===== config.mk =====
export PLATFORM = ihp-sg13g2
export DESIGN_NAME = srio_link_status_monitor
export DESIGN_NICKNAME = d
export VERILOG_FILES = /design/src/rtl/srio_link_status_monitor.sv
export SDC_FILE = /design/constraint.sdc
export NUM_CORES = 1
export LEC_CHECK = 0
export ABC_AREA = 1
export BUFFER_PORTS_ARGS = -buffer_cell sg13g2_buf_2
export CORE_MARGIN = 24
export CORE_UTILIZATION = 61
export DETAILED_ROUTE_END_ITERATION = 6
export PLACE_DENSITY_LB_ADDON = 0.1
export SLEW_MARGIN = 0
export SYNTH_ARGS = -nofsm -noshare
export SYNTH_HDL_FRONTEND = slang
export SYNTH_SLANG_ARGS = --single-unit
export TNS_END_PERCENT = 50

===== constraint.sdc =====
create_clock -name sys_clk -period 4 [get_ports sys_clk]
set_input_delay 0.6 -clock sys_clk [delete_from_list [all_inputs] [get_ports sys_clk]]
set_output_delay 0.6 -clock sys_clk [all_outputs]
set_load 0.02 [all_outputs]

===== src/rtl/srio_link_status_monitor.sv =====
// rtl/srio_link_status_monitor.sv - per-port SRIO bring-up monitor with timeout, drop counters and LEDs
//
// Purpose: synchronises raw SRIO port/link status bits, runs one bring-up FSM per port
//          (S_DOWN, S_PORT, S_UP, S_FAIL), enforces an init timeout, counts link drops
//          and produces event pulses plus per-port LED nibbles.
// Optional feature macro: LINK_DEBOUNCE_EN (per-bit debounce filter after the synchroniser).
// Ports:
//   sys_clk, sys_rst          clock, asynchronous active-high reset
//   port_init_i, link_init_i  raw status per port (asynchronous)
//   mode_1x_i                 raw 1x-mode indication per port (asynchronous)
//   clr_stats                 synchronous pulse: clear drop counters, release S_FAIL
//   state_o                   per-port FSM state, port p at [2p+1:2p]
//   link_up_o, all_up_o       per-port S_UP flag, registered AND of all ports
//   up_pulse_o, drop_pulse_o, tmo_pulse_o  one-cycle event pulses per port
//   drop_cnt_o                saturating drop counters, port p at [CNT_W*p +: CNT_W]
//   led_o                     per port {link_up, link_init, port_init, ~mode_1x}
module srio_link_status_monitor #(
    parameter int NUM_PORTS    = 2,
    parameter int INIT_TIMEOUT = 4096,
    parameter int CNT_W        = 8,
    parameter int DEBOUNCE_CYC = 8
) (
    input  logic                       sys_clk,
    input  logic                       sys_rst,
    input  logic [NUM_PORTS-1:0]       port_init_i,
    input  logic [NUM_PORTS-1:0]       link_init_i,
    input  logic [NUM_PORTS-1:0]       mode_1x_i,
    input  logic                       clr_stats,
    output logic [2*NUM_PORTS-1:0]     state_o,
    output logic [NUM_PORTS-1:0]       link_up_o,
    output logic                       all_up_o,
    output logic [NUM_PORTS-1:0]       up_pulse_o,
    output logic [NUM_PORTS-1:0]       drop_pulse_o,
    output logic [NUM_PORTS-1:0]       tmo_pulse_o,
    output logic [CNT_W*NUM_PORTS-1:0] drop_cnt_o,
    output logic [4*NUM_PORTS-1:0]     led_o
);

    localparam int TW = $clog2(INIT_TIMEOUT);
    localparam int NB = 3 * NUM_PORTS;
    localparam logic [TW-1:0]    TMO_LAST = TW'(INIT_TIMEOUT - 1);
    localparam logic [CNT_W-1:0] CNT_MAX  = '1;

    typedef enum logic [1:0] {
        S_DOWN = 2'd0,
        S_PORT = 2'd1,
        S_UP   = 2'd2,
        S_FAIL = 2'd3
    } state_t;

    // Raw inputs packed as {mode, link, port} so one synchroniser/filter serves all bits.
    logic [NB-1:0] raw_bits, sync1, sync2, filt;
    assign raw_bits = {mode_1x_i, link_init_i, port_init_i};

    always_ff @(posedge sys_clk or posedge sys_rst) begin
        if (sys_rst) begin
            sync1 <= '0;
            sync2 <= '0;
        end else begin
            sync1 <= raw_bits;
            sync2 <= sync1;
        end
    end

`ifdef LINK_DEBOUNCE_EN
    localparam int DW = $clog2(DEBOUNCE_CYC + 1);
    logic [DW-1:0] db_cnt [NB];

    // Filter flips only after DEBOUNCE_CYC consecutive samples that disagree with it;
    // any agreeing sample restarts the run, so shorter glitches are swallowed.
    always_ff @(posedge sys_clk or posedge sys_rst) begin
        if (sys_rst) begin
            filt <= '0;
            for (int b = 0; b < NB; b++) db_cnt[b] <= '0;
        end else begin
            for (int b = 0; b < NB; b++) begin
                if (sync2[b] == filt[b]) begin
                    db_cnt[b] <= '0;
                end else if (db_cnt[b] == DW'(DEBOUNCE_CYC - 1)) begin
                    filt[b]   <= sync2[b];
                    db_cnt[b] <= '0;
                end else begin
                    db_cnt[b] <= db_cnt[b] + DW'(1);
                end
            end
        end
    end
`else
    assign filt = sync2;
`endif

    logic [NUM_PORTS-1:0] fp, fl, fm;
    assign fp = filt[NUM_PORTS-1:0];
    assign fl = filt[2*NUM_PORTS-1:NUM_PORTS];
    assign fm = filt[3*NUM_PORTS-1:2*NUM_PORTS];

    state_t            state    [NUM_PORTS];
    state_t            state_nx [NUM_PORTS];
    logic [TW-1:0]     timer    [NUM_PORTS];
    logic [TW-1:0]     timer_nx [NUM_PORTS];
    logic [CNT_W-1:0]  cnt      [NUM_PORTS];
    logic [CNT_W-1:0]  cnt_nx   [NUM_PORTS];
    logic [NUM_PORTS-1:0]   up_nx, drop_nx, tmo_nx, link_nx;
    logic [4*NUM_PORTS-1:0] led_nx;

    always_comb begin
        up_nx   = '0;
        drop_nx = '0;
        tmo_nx  = '0;
        link_nx = '0;
        led_nx  = '0;
        for (int p = 0; p < NUM_PORTS; p++) begin
            state_nx[p] = state[p];
            timer_nx[p] = timer[p];
            cnt_nx[p]   = cnt[p];
            case (state[p])
                S_DOWN: begin
                    // Progress is checked before expiry, so a late port_init still wins.
                    if (fp[p]) begin
                        state_nx[p] = S_PORT;
                    end else if (timer[p] == TMO_LAST) begin
                        state_nx[p] = S_FAIL;
                        tmo_nx[p]   = 1'b1;
                        timer_nx[p] = '0;
                    end else begin
                        timer_nx[p] = timer[p] + TW'(1);
                    end
                end
                S_PORT: begin
                    // The timer keeps running from S_DOWN entry; S_PORT does not restart it.
                    if (!fp[p]) begin
                        state_nx[p] = S_DOWN;
                        timer_nx[p] = '0;
                    end else if (fl[p]) begin
                        state_nx[p] = S_UP;
                        up_nx[p]    = 1'b1;
                        timer_nx[p] = '0;
                    end else if (timer[p] == TMO_LAST) begin
                        state_nx[p] = S_FAIL;
                        tmo_nx[p]   = 1'b1;
                        timer_nx[p] = '0;
                    end else begin
                        timer_nx[p] = timer[p] + TW'(1);
                    end
                end
                S_UP: begin
                    timer_nx[p] = '0;
                    if (!fp[p] || !fl[p]) begin
                        state_nx[p] = S_DOWN;
                        drop_nx[p]  = 1'b1;
                    end
                end
                default: begin
                    timer_nx[p] = '0;
                    if (fp[p] && fl[p]) begin
                        state_nx[p] = S_UP;
                        up_nx[p]    = 1'b1;
                    end else if (clr_stats) begin
                        state_nx[p] = S_DOWN;
                    end
                end
            endcase
            // A drop coinciding with a clear is counted after the clear.
            if (clr_stats) begin
                cnt_nx[p] = drop_nx[p] ? CNT_W'(1) : '0;
            end else if (drop_nx[p] && cnt[p] != CNT_MAX) begin
                cnt_nx[p] = cnt[p] + CNT_W'(1);
            end
            link_nx[p]         = (state_nx[p] == S_UP);
            led_nx[4*p +: 4]   = {link_nx[p], fl[p], fp[p], ~fm[p]};
        end
    end

    always_ff @(posedge sys_clk or posedge sys_rst) begin
        if (sys_rst) begin
            for (int p = 0; p < NUM_PORTS; p++) begin
                state[p] <= S_DOWN;
                timer[p] <= '0;
                cnt[p]   <= '0;
            end
            up_pulse_o   <= '0;
            drop_pulse_o <= '0;
            tmo_pulse_o  <= '0;
            link_up_o    <= '0;
            led_o        <= '0;
            all_up_o     <= 1'b0;
        end else begin
            for (int p = 0; p < NUM_PORTS; p++) begin
                state[p] <= state_nx[p];
                timer[p] <= timer_nx[p];
                cnt[p]   <= cnt_nx[p];
            end
            up_pulse_o   <= up_nx;
            drop_pulse_o <= drop_nx;
            tmo_pulse_o  <= tmo_nx;
            link_up_o    <= link_nx;
            led_o        <= led_nx;
            all_up_o     <= &link_up_o;
        end
    end

    for (genvar g = 0; g < NUM_PORTS; g++) begin : g_out
        assign state_o[2*g +: 2]        = state[g];
        assign drop_cnt_o[CNT_W*g +: CNT_W] = cnt[g];
    end

endmodule

===== ihp-sg13g2_excerpts/config.mk =====
# Some lines of ihp-sg13g2/config.mk
# A value set with ?= is a default, which the design's own settings replace.
export DONT_USE_CELLS += \
sg13g2_lgcp_1 \
sg13g2_sighold \
sg13g2_slgcp_1 \
sg13g2_dfrbp_2
export IO_PLACER_V ?= Metal2
export IO_PLACER_H ?= Metal3
export CORE_MARGIN ?= 17.5
export PLACE_DENSITY ?= 0.65
export MIN_ROUTING_LAYER    ?= Metal2
export MAX_ROUTING_LAYER    ?= Metal5

===== ihp-sg13g2_excerpts/tech.lef =====
# Some lines of ihp-sg13g2/lef/sg13g2_tech.lef
LAYER Metal2
  TYPE ROUTING ;
  DIRECTION VERTICAL ;
  PITCH 0.48 ;
  WIDTH 0.20 ;
END Metal2
LAYER Metal3
  TYPE ROUTING ;
  DIRECTION HORIZONTAL ;
  PITCH 0.42 ;
  WIDTH 0.20 ;
END Metal3
LAYER Metal4
  TYPE ROUTING ;
  DIRECTION VERTICAL ;
  PITCH 0.48 ;
  WIDTH 0.20 ;
END Metal4
LAYER Metal5
  TYPE ROUTING ;
  DIRECTION HORIZONTAL ;
  PITCH 0.42 ;
  WIDTH 0.20 ;
END Metal5
# Some lines of ihp-sg13g2/lef/sg13g2_stdcell.lef
SITE CoreSite
  CLASS CORE ;
  SIZE 0.48 BY 3.78 ;
END CoreSite

===== ihp-sg13g2_excerpts/setRC.tcl =====
# Some lines of ihp-sg13g2/setRC.tcl
# Resistance in kohm and capacitance in pF, per um of wire. Final timing uses extracted values instead.
set_layer_rc -layer Metal2 -resistance 2.53519E-03 -capacitance 1.69121E-04
set_layer_rc -layer Metal3 -resistance 1.54329E-03 -capacitance 1.82832E-04
set_layer_rc -layer Metal4 -resistance 6.31424E-04 -capacitance 1.66454E-04
set_layer_rc -layer Metal5 -resistance 6.84051E-04 -capacitance 8.57431E-05
set_wire_rc -signal -resistance 2.07259E-03 -capacitance 1.73072E-04
set_wire_rc -clock -resistance 2.48603E-03 -capacitance 1.44812E-04

===== ihp-sg13g2_excerpts/cells.lib =====
/* An excerpt, not the whole library; the values are those that the flow read. It holds, for a
   selection of cell families, the type with the most total area after synthesis of run 1. Some
   cells of the worst setup path after synthesis of run 1 are included. Delay tables are given for
   some arcs of that path, cut to the rows and columns near its slews and loads. Other cells,
   attributes and tables are omitted. */
/* ihp-sg13g2/lib/sg13g2_stdcell_typ_1p20V_25C.lib */
library (sg13g2_stdcell_typ_1p20V_25C) {
  delay_model : table_lookup;
  capacitive_load_unit (1,pf);
  leakage_power_unit : "1pW";
  time_unit : "1ns";
  voltage_unit : "1V";
  nom_temperature : 25;
  nom_voltage : 1.2;
  operating_conditions (sg13g2_stdcell_typ_1p20V_25C) {
    process : 1;
    temperature : 25;
    voltage : 1.2;
  }
  lu_table_template (TIMING_DELAY_7x7ds1) {
    variable_1 : input_net_transition;
    variable_2 : total_output_net_capacitance;
  }
  cell (sg13g2_a21oi_1) {
    area : 9.072;
    cell_leakage_power : 114.477;
    pin (Y) {
      direction : "output";
      function : "!((A1*A2)+B1)";
    }
    pin (A1) {
      direction : "input";
      capacitance : 0.00301392;
      rise_capacitance : 0.00298592;
      fall_capacitance : 0.00304192;
    }
    pin (A2) {
      direction : "input";
      capacitance : 0.00304949;
      rise_capacitance : 0.00309582;
      fall_capacitance : 0.00300316;
    }
    pin (B1) {
      direction : "input";
      capacitance : 0.00287829;
      rise_capacitance : 0.0029488;
      fall_capacitance : 0.00280779;
    }
  }
  cell (sg13g2_buf_1) {
    area : 7.2576;
    pin (X) {
      direction : "output";
      function : "A";
      timing () {
        related_pin : "A";
        timing_sense : positive_unate;
        timing_type : combinational;
        cell_rise (TIMING_DELAY_7x7ds1) {
          index_1 ("0.0186, 0.0966");
          index_2 ("0.0234, 0.039");
          values ( \
            "0.115315, 0.158891", \
            "0.149228, 0.192875" \
          );
        }
      }
    }
    pin (A) {
      direction : "input";
      capacitance : 0.00226339;
      rise_capacitance : 0.00229273;
      fall_capacitance : 0.00223405;
    }
  }
  cell (sg13g2_buf_4) {
    area : 14.5152;
    pin (X) {
      direction : "output";
      function : "A";
      timing () {
        related_pin : "A";
        timing_sense : positive_unate;
        timing_type : combinational;
        cell_fall (TIMING_DELAY_7x7ds1) {
          index_1 ("0.0186, 0.0966, 0.174");
          index_2 ("0.001, 0.0936");
          values ( \
            "0.0624446, 0.126646", \
            "0.0998451, 0.165055", \
            "0.124525, 0.191821" \
          );
        }
      }
    }
    pin (A) {
      direction : "input";
      capacitance : 0.00370215;
      rise_capacitance : 0.0038592;
      fall_capacitance : 0.00354511;
    }
  }
  cell (sg13g2_dfrbpq_1) {
    area : 48.9888;
    cell_leakage_power : 510.516;
    pin (Q) {
      direction : "output";
      function : "IQ";
    }
    pin (CLK) {
      direction : "input";
      capacitance : 0.00276968;
      rise_capacitance : 0.00296935;
      fall_capacitance : 0.00253673;
    }
    pin (D) {
      direction : "input";
      capacitance : 0.00141962;
      rise_capacitance : 0.00140953;
      fall_capacitance : 0.00142972;
    }
    pin (RESET_B) {
      direction : "input";
      capacitance : 0.00508666;
      rise_capacitance : 0.00509659;
      fall_capacitance : 0.00507838;
    }
    ff (IQ,IQN) {
      clear : "RESET_B'";
      clocked_on : "CLK";
      next_state : "D";
    }
  }
  cell (sg13g2_inv_1) {
    area : 5.4432;
    cell_leakage_power : 63.0032;
    pin (Y) {
      direction : "output";
      function : "!(A)";
    }
    pin (A) {
      direction : "input";
      capacitance : 0.00286745;
      rise_capacitance : 0.0029192;
      fall_capacitance : 0.00281571;
    }
  }
  cell (sg13g2_inv_2) {
    area : 7.2576;
    pin (Y) {
      direction : "output";
      function : "!(A)";
      timing () {
        related_pin : "A";
        timing_sense : negative_unate;
        timing_type : combinational;
        cell_rise (TIMING_DELAY_7x7ds1) {
          index_1 ("0.0186, 0.0966, 0.174");
          index_2 ("0.001, 0.0468, 0.078");
          values ( \
            "0.0178818, 0.0843021, 0.127549", \
            "0.0336635, 0.126716, 0.171697", \
            "0.0413265, 0.160105, 0.210484" \
          );
        }
      }
    }
    pin (A) {
      direction : "input";
      capacitance : 0.00567488;
      rise_capacitance : 0.0057764;
      fall_capacitance : 0.00557335;
    }
  }
  cell (sg13g2_nand2_1) {
    area : 7.2576;
    cell_leakage_power : 81.2456;
    pin (Y) {
      direction : "output";
      function : "!(A*B)";
      timing () {
        related_pin : "A";
        timing_sense : negative_unate;
        timing_type : combinational;
        cell_rise (TIMING_DELAY_7x7ds1) {
          index_1 ("0.0186, 0.0966");
          index_2 ("0.001, 0.0234");
          values ( \
            "0.022718, 0.0868603", \
            "0.0437056, 0.129513" \
          );
        }
      }
    }
    pin (A) {
      direction : "input";
      capacitance : 0.00288593;
      rise_capacitance : 0.00292764;
      fall_capacitance : 0.00284422;
    }
    pin (B) {
      direction : "input";
      capacitance : 0.00297812;
      rise_capacitance : 0.00309603;
      fall_capacitance : 0.0028602;
    }
  }
  cell (sg13g2_nand4_1) {
    area : 10.8864;
    pin (Y) {
      direction : "output";
      function : "!(A*B*C*D)";
      timing () {
        related_pin : "B";
        timing_sense : negative_unate;
        timing_type : combinational;
        cell_fall (TIMING_DELAY_7x7ds1) {
          index_1 ("0.0966, 0.174, 0.3294");
          index_2 ("0.001, 0.0234, 0.039");
          values ( \
            "0.0971045, 0.281225, 0.404159", \
            "0.115536, 0.311595, 0.435433", \
            "0.142168, 0.366828, 0.495835" \
          );
        }
      }
    }
    pin (A) {
      direction : "input";
      capacitance : 0.00287103;
      rise_capacitance : 0.00290247;
      fall_capacitance : 0.00283958;
    }
    pin (B) {
      direction : "input";
      capacitance : 0.00301034;
      rise_capacitance : 0.00310698;
      fall_capacitance : 0.00291369;
    }
    pin (C) {
      direction : "input";
      capacitance : 0.00302907;
      rise_capacitance : 0.00313842;
      fall_capacitance : 0.00291972;
    }
    pin (D) {
      direction : "input";
      capacitance : 0.00299934;
      rise_capacitance : 0.00312127;
      fall_capacitance : 0.00287742;
    }
  }
  cell (sg13g2_nor2_1) {
    area : 7.2576;
    cell_leakage_power : 82.9235;
    pin (Y) {
      direction : "output";
      function : "!(A+B)";
    }
    pin (A) {
      direction : "input";
      capacitance : 0.00304068;
      rise_capacitance : 0.00301218;
      fall_capacitance : 0.00306918;
    }
    pin (B) {
      direction : "input";
      capacitance : 0.00291906;
      rise_capacitance : 0.00299277;
      fall_capacitance : 0.00284534;
    }
  }
}

## Yosys cells after proc, flatten, opt, wreduce, memory -nomap -nowiden

Cells that the tools add are included.

| operators by class | value |
|---|---|
| add/subtract/negate cells | 4 |
| reduce and logical (&&, ||, !) cells | 17 |
| bitwise gates (word level) | 2 |
| eq/ne operators | 12 |
| muxes and demuxes | 54 |

Operators with widths:

| kind | number |
|---|---|
| 12-bit two-way mux | 8 |
| 12-bit case mux with 2 select lines | 2 |
| 8-bit two-way mux | 4 |
| 2-bit two-way mux | 14 |
| 12-bit by 1-bit adder with 12-bit output (second input constant) | 2 |
| 12-bit equality test (second input constant) | 2 |
| 1-bit two-way mux | 20 |
| 8-bit by 1-bit adder with 8-bit output (second input constant) | 2 |
| 8-bit inequality test (second input constant) | 2 |
| 2-bit case mux with 3 select lines | 2 |
| 2-bit equality test (second input constant) | 4 |
| 1-bit case mux with 2 select lines | 4 |
| 2-bit by 1-bit equality test with 1-bit output (second input constant) | 2 |
| 1-bit logical AND | 4 |
| 1-bit logical NOT | 4 |
| 2-bit logical NOT | 2 |
| 2-bit inequality test (second input constant) | 2 |
| 2-bit nonzero test | 2 |
| 2-bit OR reduction | 2 |
| 1-bit logical OR | 2 |
| 1-bit inverter | 2 |
| 2-bit AND reduction | 1 |

| storage, ports and cells | value |
|---|---|
| register bits after elaboration | 73 |
| logic and storage cells | 103 |
| input port bits | 9 |
| output and inout bits | 37 |

## Logic depth before layout (Yosys ltp)

Gate-level depths: netlist of run 1.

| logic depth | value |
|---|---|
| depth in word-level cells | 7 |
| gate-level depth with buffers | 8 |
| gate-level depth less buffers | 8 |

## Worst setup path before layout of run 1

No wires, ideal clock.

| timing | value |
|---|---|
| kind | input to register |
| start | input port clr_stats |
| end | register cnt (netlist bit drop_cnt_o[1]) |
| library setup time | 0.119 ns |
| data required time | 3.881 ns |
| slack | 2.818 ns |
| data arrival time | 1.063 ns |
| stages | 5 |
| path through | buf_4 inv_2 buf_1 nand4_1 nand2_1 |

| on the way | value |
|---|---|
| longest elaborated chain between the ends | 1 |
| elaborated cells on any way between the ends | 2 |

Ends and longest elaborated chain:

| item | line | source |
|---|---|---|
| start, declared | 28 | `input logic clr_stats,` |
| 8-bit two-way mux or 2-bit nonzero test (tied branches) | n/a |  |
| end signal, assigned by index | 191 | `cnt[p] <= cnt_nx[p];` |
| end, declared | 101 | `logic [CNT_W-1:0] cnt [NUM_PORTS];` |

Parallel ways exist; a longest one is shown, timed or not.
A chain may end at the register's enable or synchronous reset.

## The excerpt's cells in the synthesized netlist of run 1

Cells by type:

| library cell | number | total area (um^2) |
|---|---|---|
| dfrbpq_1 | 71 | 3478.2 |
| nand2_1 | 64 | 464.5 |
| nor2_1 | 39 | 283.0 |
| inv_1 | 47 | 255.8 |
| a21oi_1 | 12 | 108.9 |
| nand4_1 | 9 | 98.0 |
| buf_1 | 3 | 21.8 |
| inv_2 | 3 | 21.8 |
| buf_4 | 1 | 14.5 |
| types not in the excerpt (13) | 91 | 903.5 |
| all cells | 340 | 5650.0 |

## Cell delays on the worst setup path before layout of run 1

No wires, ideal clock.

| start of the path | value |
|---|---|
| kind | input to register |
| arrival at the input port | 0.6000 ns |

Arcs:

| library cell | timing arc | edge in and out | input transition (ns) | output load (pF) | arc delay (ns) |
|---|---|---|---|---|---|
| buf_4 | A to X | fall to fall | 0.0000 | 0.0350 | 0.0770 |
| inv_2 | A to Y | fall to rise | 0.0406 | 0.0272 | 0.0646 |
| buf_1 | A to X | rise to rise | 0.0648 | 0.0310 | 0.1567 |
| nand4_1 | B to Y | rise to fall | 0.1346 | 0.0028 | 0.1218 |
| nand2_1 | A to Y | fall to rise | 0.0882 | 0.0014 | 0.0430 |

| end of the path | value |
|---|---|
| data arrival time | 1.0631 ns |
| data required time | 3.8807 ns |
| slack | 2.8175 ns |

==> results of run 1 <==
-- registers in the layout (all words and copies together) (netlist names) --
register / flops
drop_pulse_o: 2
all_up_o: 1
led_o: 8
state_o: 4
drop_cnt_o: 16
tmo_pulse_o: 2
up_pulse_o: 2
sync1: 6
filt: 6
timer: 24
-- worst paths after layout --
| check | to | slack [ns] | cells after the start |
|---|---|---|---|
| max | up_pulse_o[1] | 2.58 | 6 |
| min | filt[3] | 0.19 | 0 |
| max reg2reg | drop_cnt_o[11] | 2.77 | 9 |
| min reg2reg | filt[3] | 0.19 | 0 |
| max in group sys_clk | state_o[2] | 2.70 | 1 |
| min in group asynchronous | filt[3] | 0.67 | 3 |
-- power by group through the flow --
stage               Sequential (mW)  Clock (mW)  Combinational (mW)
finish                         1.09       0.495               0.238
global route                   1.09       0.535               0.270
global placement               1.10           0               0.237
floorplan                      1.11           0               0.143
CTS                            1.09       0.504               0.241
detailed placement             1.10           0               0.239
-- placed cells by master (no fill, tap or decap), drive strengths merged --
cell and count:
inv 59, nor2b 7, nand2 70, nor2 45
nor4 1, a21oi 13, and3 1, nand3 23
dfrbpq 71, nor3 25, and2 4, a22oi 1
o21ai 11, nand2b 5, buf 80, nand4 9
-- metal layers --
layer / part of all wire (%) / wire length [microns] / vias up
Metal5: 0.011 / 1 / -
Metal1: - / - / 1314
Metal3: 45 / 3900 / 55
Metal2: 53 / 4630 / 1013
Metal4: 2.3 / 202 / 2
-- through the flow --
step,hold slack [ns],setup slack (ns)
final,0.193,2.58
after global routing,0.197,2.47
after CTS,0.196,2.56
after detailed placement,0.185,2.21
after global placement,0.185,2.26
after floorplan,0.184,1.95
-- cell type report --
type | count | area (sq um)
Timing Repair Buffer | 63 | 539
Sequential cell | 71 | 3480
Multi-Input combinational cell | 215 | 1860
Clock buffer | 17 | 392
Clock inverter | 9 | 49.0
Fill cell | 384 | 2120
Inverter | 50 | 278
-- cell families (layout without fill, tap and decap cells) --
group                  Yosys count  in the layout  synth area share (%)
and+or+nand+nor                190            190                  28.7
DFF                             71             71                  61.6
AOI/OAI and AO/OA               25             25                  4.14
buffers and inverters           54            139                  5.56
==> reports/results.ini, run 1 <==
[status]
status=finished with violations
violations=max-fanout violations

[clock_network]
clkSinkCount=71
cts_tree=done
ctsResizeCount=0
clkLatencyLatePin_ns=0.33
hold_buffers=0
cts_buffers=17
clk_pin_slew_ns=0.03
cts-root-buf=buf_4
htree_levels=4
cts_setup_buffers=0
clockBufferDepth=2

[placed_design]
place_congestion=0.553
place_area_sq_um=6150
io_buffers=45
dpl.cell_count=399
hpwl_mm=6.70

[sta]
slew_headroom_pct=91.2
fin_crit_ns=1.42
timing.fmax_ghz=0.704
drv_fanout=1
grt_setup_unrepaired=no
finalHoldViolCount=0
maxSlewViolCount=0
worst_pin_slew_ns=0.220
tns_ns=0
setup_viol=0
clock_skew_ns=0.00493
post-route-period-util_pct=35.5

[flow_run]
timing.max_cap.violations=0

[logic_synthesis]
synth_seq_cells=71
ys_warn_count=1
synth_nets=349
yosys.area.top_type=dfrbpq_1
yosys-top-cells-area=dfrbpq_1 62%, nand2_1 8.2%, nor2_1 5.0%
synth.distinct_cells=22
synth_top_cells_by_count=71 x dfrbpq_1, 64 x nand2_1, 47 x inv_1, 39 x nor2_1, 23 x nand3_1
synth_top_cell_area_share_pct=61.6
synth_flop_cell=dfrbpq_1
netlist_area_sq_um=5650
seq_area_frac_synth_pct=61.6
synth.most_common_cell=dfrbpq_1
syn_inst=340
syn_avg_cell_area_sq_um=16.6

[global_route]
grt_use_total_pct=6.03
grt_use_metal4_pct=0
grt_use_metal3_pct=9.60
antenna_found_initial=0
grt_overflow_total=0
gr-max-usage-layer=Metal2
grt_pass1_wl_mm=14.4
gr-usage-metal2_pct=15.1
grt_max_degree=17
grt_pass1_vias=2405

[cells_and_area]
area_growth_pct=16.7
fin_area_sq_um=6590
instances_no_fill=425
finalNetCount=427
num_antenna_cells=0
final_layout_size_suffix_gt1_share_pct=19.8
post-route-util_pct=75.7

[power]
p_clk_share_pct=27.2
finalPower_mw=1.82
p_leak_nw=170
power_density_nw_per_um2=276
peakVddDrop_v=0.00286
seq_power_share_pct=59.8
p_sw_mw=0.381
swShare_pct=20.9
intPower_mw=1.44
combPwrFrac_pct=13.1

[floorplan]
core_area_sq_um=8710
tap_cells=0
fp-row-count=24
start_util_pct=64.9
num_io_pins=46
die_area_sq_um=20800
die_y_microns=144
fp.dieW_microns=144

[worst_setup_path]
crit_top_cell=buf_1
required_ns=4.15
critical_path_class=in2async
crit_buf_inv=6
crit_family=buffers and inverters
critical-path-max-stage-delay_ns=0.25
start_kind=input port
crit_start=sys_rst
crit_arrival_ns=1.57
slowest_stage=buf_1
path_cells=buf_2 > inv_1 > buf_1 > buf_1 > buf_1 > buf_1
worstPathMaxFanout=8
r2r_start=drop_cnt_o[8]
cp-end-kind=async pin

[detailed_routing]
drt_iter0_markers=253
drt_wl_total_mm=8.74
final_antenna_net_count=0
drc=0
wire_per_inst_microns=20.6
vias=2384
first_pass_iters=4
post_drt_via_cell_ratio=5.61

[min_path]
worstHoldStart=sync1[3]
min_path_type=reg2reg

No activity file was read; power rests on OpenSTA's default activity.
==> run 2: changes to the inputs <==
- CORE_UTILIZATION: 61 -> 51
- clock period: 4 -> 1.3 ns (I/O delays scaled with it)
==> run 2 against run 1 <==
  * The flow still finishes with violations (max-fanout violations)
  * Critical path depth is 3 higher
  * Cell count grew 2.4%
  * Die area grew 13%
  * Sequential power grew to 3.1 times the previous value
  * Register-to-register slack worse by 2.7 ns
==> reports/results.ini, run 2 (synthesis gave the netlist of run 1 again) <==
[detailed_routing]
drt_wl_total_mm=9.02  ; +3.2%
drt_iter0_markers=138  ; -45%
post_drt_via_cell_ratio=5.57  ; -0.78%
first_pass_iters=4  ; unchanged
wire_per_inst_microns=20.7  ; +0.84%
final_antenna_net_count=0  ; unchanged
drc=0  ; unchanged
vias=2421  ; +1.6%

[cells_and_area]
multi_input_area_sq_um=1860  ; unchanged
layout_commonest_cell=dfrbpq_1
largest_register=timer
area_growth_pct=19.2
finalNetCount=437  ; +2.3%
final_layout_size_suffix_gt1_share_pct=20.7  ; +0.92 points
final_cell_mix=71 x dfrbpq_1, 64 x nand2_1, 55 x inv_1
ff_latch_area_sq_um=3480  ; unchanged
num_antenna_cells=0  ; unchanged
nFillCells=543  ; +41%
largest_reg_flops=24  ; unchanged

[worst_setup_path]
crit_arrival_ns=1.39  ; -0.18 ns
worstPathMaxFanout=7  ; -1
critical_path_class=reg2reg
required_ns=1.50  ; -2.65 ns
start_kind=flip-flop
cp-end-kind=flip-flop

[sta]
grt_setup_unrepaired=no
finalHoldViolCount=0  ; unchanged
setup_slack_ns=0.110  ; -2.47 ns
slew_headroom_pct=91.4  ; +0.15 points
drv_fanout=1  ; unchanged
maxSlewViolCount=0  ; unchanged
timing.fmax_ghz=0.840
clock_skew_ns=0.00471  ; -0.000216 ns
timing.hold.ws_ns=0.0322  ; -0.161 ns
worst_pin_slew_ns=0.217  ; -0.00365 ns
tns_ns=0  ; unchanged
post-route-period-util_pct=91.5
fin_crit_ns=1.19
setup_viol=0  ; unchanged

[global_route]
grt_use_total_pct=5.59  ; -0.43 points
grt_overflow_total=0  ; unchanged
antenna_found_initial=0  ; unchanged
grt_pass1_vias=2462  ; +2.4%
grt_max_degree=17  ; unchanged
grt_pass1_wl_mm=14.8  ; +3.2%

[status]
violations=max-fanout violations
status=finished with violations

[floorplan]
tap_cells=0  ; unchanged
fp.dieW_microns=153  ; +6.2%
num_io_pins=46  ; unchanged
start_util_pct=52.7  ; -12 points
fp-row-count=27  ; +13%
die_y_microns=153  ; +6.2%
die_area_sq_um=23500  ; +13%
core_area_sq_um=10700  ; +23%

[clock_network]
clk_pin_slew_ns=0.03  ; about the same
clockBufferDepth=2  ; unchanged
htree_levels=4  ; unchanged
hold_buffers=6  ; +6
ctsResizeCount=0  ; unchanged
cts_setup_buffers=0  ; unchanged
cts_tree=done
clkLatencyLatePin_ns=0.34  ; about the same
cts_buffers=17  ; unchanged
clkSinkCount=71  ; unchanged
cts-root-buf=buf_4

[placed_design]
hpwl_mm=7.10  ; +6.0%
place_congestion=0.517  ; -6.5%
pre_cts_ws_ns=0.136  ; -2.07 ns
io_buffers=45  ; unchanged

[power]
combPwrFrac_pct=13.5  ; +0.4 points
p_sw_mw=1.19  ; +210%
power_density_nw_per_um2=837  ; +200%
intPower_mw=4.44  ; +210%
peakVddDrop_v=0.0200  ; +600%
p_clk_share_pct=27.2  ; about the same
seq_power_share_pct=59.3  ; -0.5 points
swShare_pct=21.2  ; +0.24 points
p_leak_nw=287  ; +68%

[flow_run]
timing.max_cap.violations=0  ; unchanged

[min_path]
min_path_type=in2reg

==> run 2: cell type report <==
cell class              count  area share, %
clock buffers              17           5.82
clock inverters             9          0.727
inverters                  50           4.15
multi-input cells         215           27.6
flip-flops and latches     71           51.6
repair buffers             73           10.1
==> run 2: power groups by stage <==
stage,combinational (mW),clock (mW),sequential [mW]
after floorplan,0.439,0,3.41
after global placement,0.748,0,3.36
after detailed placement,0.762,0,3.37
after CTS,0.776,1.57,3.34
after global routing,0.856,1.67,3.36
final,0.762,1.53,3.34
==> run 2: metrics by stage <==
stage               instances  total power [mW]  util [%]  instance area (sq um)
floorplan                 340              3.85         -                   5650
global placement          403              4.11      57.8                   6200
detailed placement        403              4.13      57.8                   6200
CTS                       435              5.69      62.8                   6740
global route              435              5.89      62.8                   6740
finish                    435              5.64      62.8                   6740
==> run 2: worst max-delay path: stages, from the launching register on <==
cell and delay (ns):
dfrbpq_1 0.22, inv_1 0.06, nor3_1 0.17, nand2_2 0.10
nor2_2 0.06, nor2_2 0.06, nor2_2 0.10, buf_1 0.16
nand2_1 0.08, o21ai_1 0.05
==> run 2: worst paths after layout <==
kind	to	cells past startpoint	slack, ns	from
min in group asynchronous	timer[12]	2	0.12	sys_rst
worst min register to register	filt[2]	0	0.19	sync1[2]
max in group asynchronous	drop_cnt_o[7]	4	0.81	sys_rst
worst max register to register	drop_cnt_o[11]	9	0.11	drop_cnt_o[12]
worst max-delay path	drop_cnt_o[11]	9	0.11	drop_cnt_o[12]
worst min-delay path	drop_cnt_o[7]	2	0.03	clr_stats
==> run 2: routing by layer <==
metal   up-vias  routed length, microns  GRT usage, %
Metal1     1331                       -             -
Metal2     1059                    4760          14.2
Metal3       31                    4130          8.77
Metal4        0                     127             0
Metal5        -                       0             0
==> run 3: changes to the inputs <==
- CORE_UTILIZATION: 51 -> 50
==> run 3 against run 2 <==
  * The flow still finishes with violations (max-fanout violations)
  * Cell count shrank 0.23%
  * Global-route usage down 0.23 points
  * Clock-buffer cell count did not move
  * Routed wire length fell by 3.3%
  * Hold slack worse by 0.0010 ns
  * Power down 0.23%
  * Register-to-register slack is essentially flat
  * Clock skew grew 0.0022 ns
  * Non-clock buffer count shrank 1
  * Combinational power is 1% lower
==> reports/results.ini, run 3 (synthesis gave the netlist of run 1 again) <==
[global_route]
gr-max-usage-layer=Metal2
grt_overflow_total=0  ; unchanged
grt_use_metal4_pct=0  ; unchanged
grt_use_total_pct=5.36  ; -0.23 points
grt_use_metal3_pct=9.48  ; +0.72 points
grt_pass1_vias=2529  ; +2.7%
gr-usage-metal2_pct=12.2  ; -2.0 points
antenna_found_initial=0  ; unchanged
grt_pass1_wl_mm=14.5  ; -1.9%
grt_max_degree=17  ; unchanged

[clock_network]
hold_buffers=6  ; unchanged
clkSinkCount=71  ; unchanged
clk_pin_slew_ns=0.03  ; about the same
ctsResizeCount=0  ; unchanged
cts_buffers=17  ; unchanged
cts_tree=done
cts_setup_buffers=0  ; unchanged
htree_levels=4  ; unchanged
clockBufferDepth=2  ; unchanged
clkLatencyLatePin_ns=0.34  ; about the same
cts-root-buf=buf_4

[floorplan]
start_util_pct=52.2  ; -0.48 points
fp-row-count=27  ; unchanged
fp.dieW_microns=154  ; +0.68%
die_y_microns=154  ; +0.68%
num_io_pins=46  ; unchanged
die_area_sq_um=23800  ; +1.4%
core_area_sq_um=10800  ; +0.91%
tap_cells=0  ; unchanged

[cells_and_area]
post-route-util_pct=62.1  ; -0.65 points
final_layout_size_suffix_gt1_share_pct=20.5  ; -0.18 points
finalNetCount=436  ; -0.23%
multi_input_area_sq_um=1860  ; unchanged
largest_register=timer
num_antenna_cells=0  ; unchanged
area_growth_pct=19.1
largest_reg_flops=24  ; unchanged
ff_latch_area_sq_um=3480  ; unchanged
layout_commonest_cell=dfrbpq_1
final_cell_mix=71 x dfrbpq_1, 64 x nand2_1, 55 x inv_1
nFillCells=568  ; +4.6%

[min_path]
min_path_type=in2reg

[worst_setup_path]
critical_path_class=reg2reg
crit_top_cell=nor2_2
cp-end-kind=flip-flop
start_kind=flip-flop
slowest_stage=dfrbpq_1
required_ns=1.51  ; about the same
crit_arrival_ns=1.40  ; about the same
critical-path-max-stage-delay_ns=0.23  ; about the same
worstPathMaxFanout=7  ; unchanged
path_cells=nand2_2 > nor3_2 > nand2_2 > nor2_2 > nor2_2 > nor2_2 > buf_1 > nand2_1 > nand2_1

[detailed_routing]
first_pass_iters=4  ; unchanged
dr_wl_metal3_mm=4.20  ; +1.6%
route.metal4.wl_microns=158  ; +24%
drt_wl_total_mm=8.72  ; -3.3%
post_drt_via_cell_ratio=5.55  ; -0.27%
drc=0  ; unchanged
wire_per_inst_microns=20.1  ; -3.1%
drt_iter0_markers=144  ; +4.3%
vias=2409  ; -0.50%
drt-metal2-wl_mm=4.35  ; -8.6%
final_antenna_net_count=0  ; unchanged

[sta]
clock_skew_ns=0.00694  ; +0.00223 ns
fin_crit_ns=1.19  ; -0.00113 ns
drv_fanout=1  ; unchanged
finalHoldViolCount=0  ; unchanged
tns_ns=0  ; unchanged
worst_pin_slew_ns=0.225  ; +0.00831 ns
grt_setup_unrepaired=no
setup_viol=0  ; unchanged
slew_headroom_pct=91.0  ; -0.33 points
maxSlewViolCount=0  ; unchanged
post-route-period-util_pct=91.4  ; about the same
timing.fmax_ghz=0.841  ; about the same

[power]
power_density_nw_per_um2=836  ; about the same
p_leak_nw=293  ; +2.0%
peakVddDrop_v=0.0111  ; -44%

[status]
status=finished with violations
violations=max-fanout violations

[placed_design]
io_buffers=45  ; unchanged
place_congestion=0.518  ; +0.25%
hpwl_mm=6.79  ; -4.4%

[flow_run]
timing.max_cap.violations=0  ; unchanged

run 3: cell count changes in the layout (fill, tap and decap cells not counted):
cell,before,now
buf_2,49,48
run 3: worst paths after layout:
kind / startpoint / to / cells past startpoint / slack [ns]
worst max-delay path: drop_cnt_o[8] / drop_cnt_o[14] / 9 / 0.11
worst min-delay path: clr_stats / drop_cnt_o[7] / 2 / 0.03
worst max register to register: drop_cnt_o[8] / drop_cnt_o[14] / 9 / 0.11
worst min register to register: sync1[2] / filt[2] / 0 / 0.19
max in group asynchronous: sys_rst / led_o[3] / 4 / 0.79
min in group asynchronous: sys_rst / timer[16] / 2 / 0.13
run 3: where the power goes:
part           switching (mW)  internal, mW  total [mW]
clock network           0.583         0.947        1.53
registers               0.111          3.23        3.34
logic                   0.490         0.263       0.753
total                    1.18          4.44        5.63
run 3: per-stage QoR:
step                      power, mW  worst slack [ns]  hold WS, ns  instances  cell area, sq um
after floorplan                3.85             0.268        0.184        340              5650
after global placement         4.11             0.193        0.185        402              6190
after detailed placement       4.13             0.146        0.185        402              6190
after CTS                      5.68             0.127       0.0273        434              6730
after global routing           5.88           0.00433      0.00999        434              6730
final                          5.63             0.111       0.0312        434              6730
run 3: critical path: cells and delay by family, from the launching register on:
| family | cells | cell delay (ns) |
|---|---|---|
| buffers and inverters | 1 | 0.14 |
| and+or+nand+nor | 8 | 0.69 |
| DFF | 1 | 0.23 |
run 3: layer usage:
layer	vias up	share of wire [%]
Metal2	1042	50
Metal5	-	0.092
Metal4	2	1.8
Metal3	41	48
Metal1	1324	-
run 3: area by class of cell:
class / count / area share [%]
timing repair buffer: 72 / 9.98
clock buffer: 17 / 5.83
clock inverter: 9 / 0.728
sequential: 71 / 51.7
multi-input combinational: 215 / 27.6
inverter: 50 / 4.15
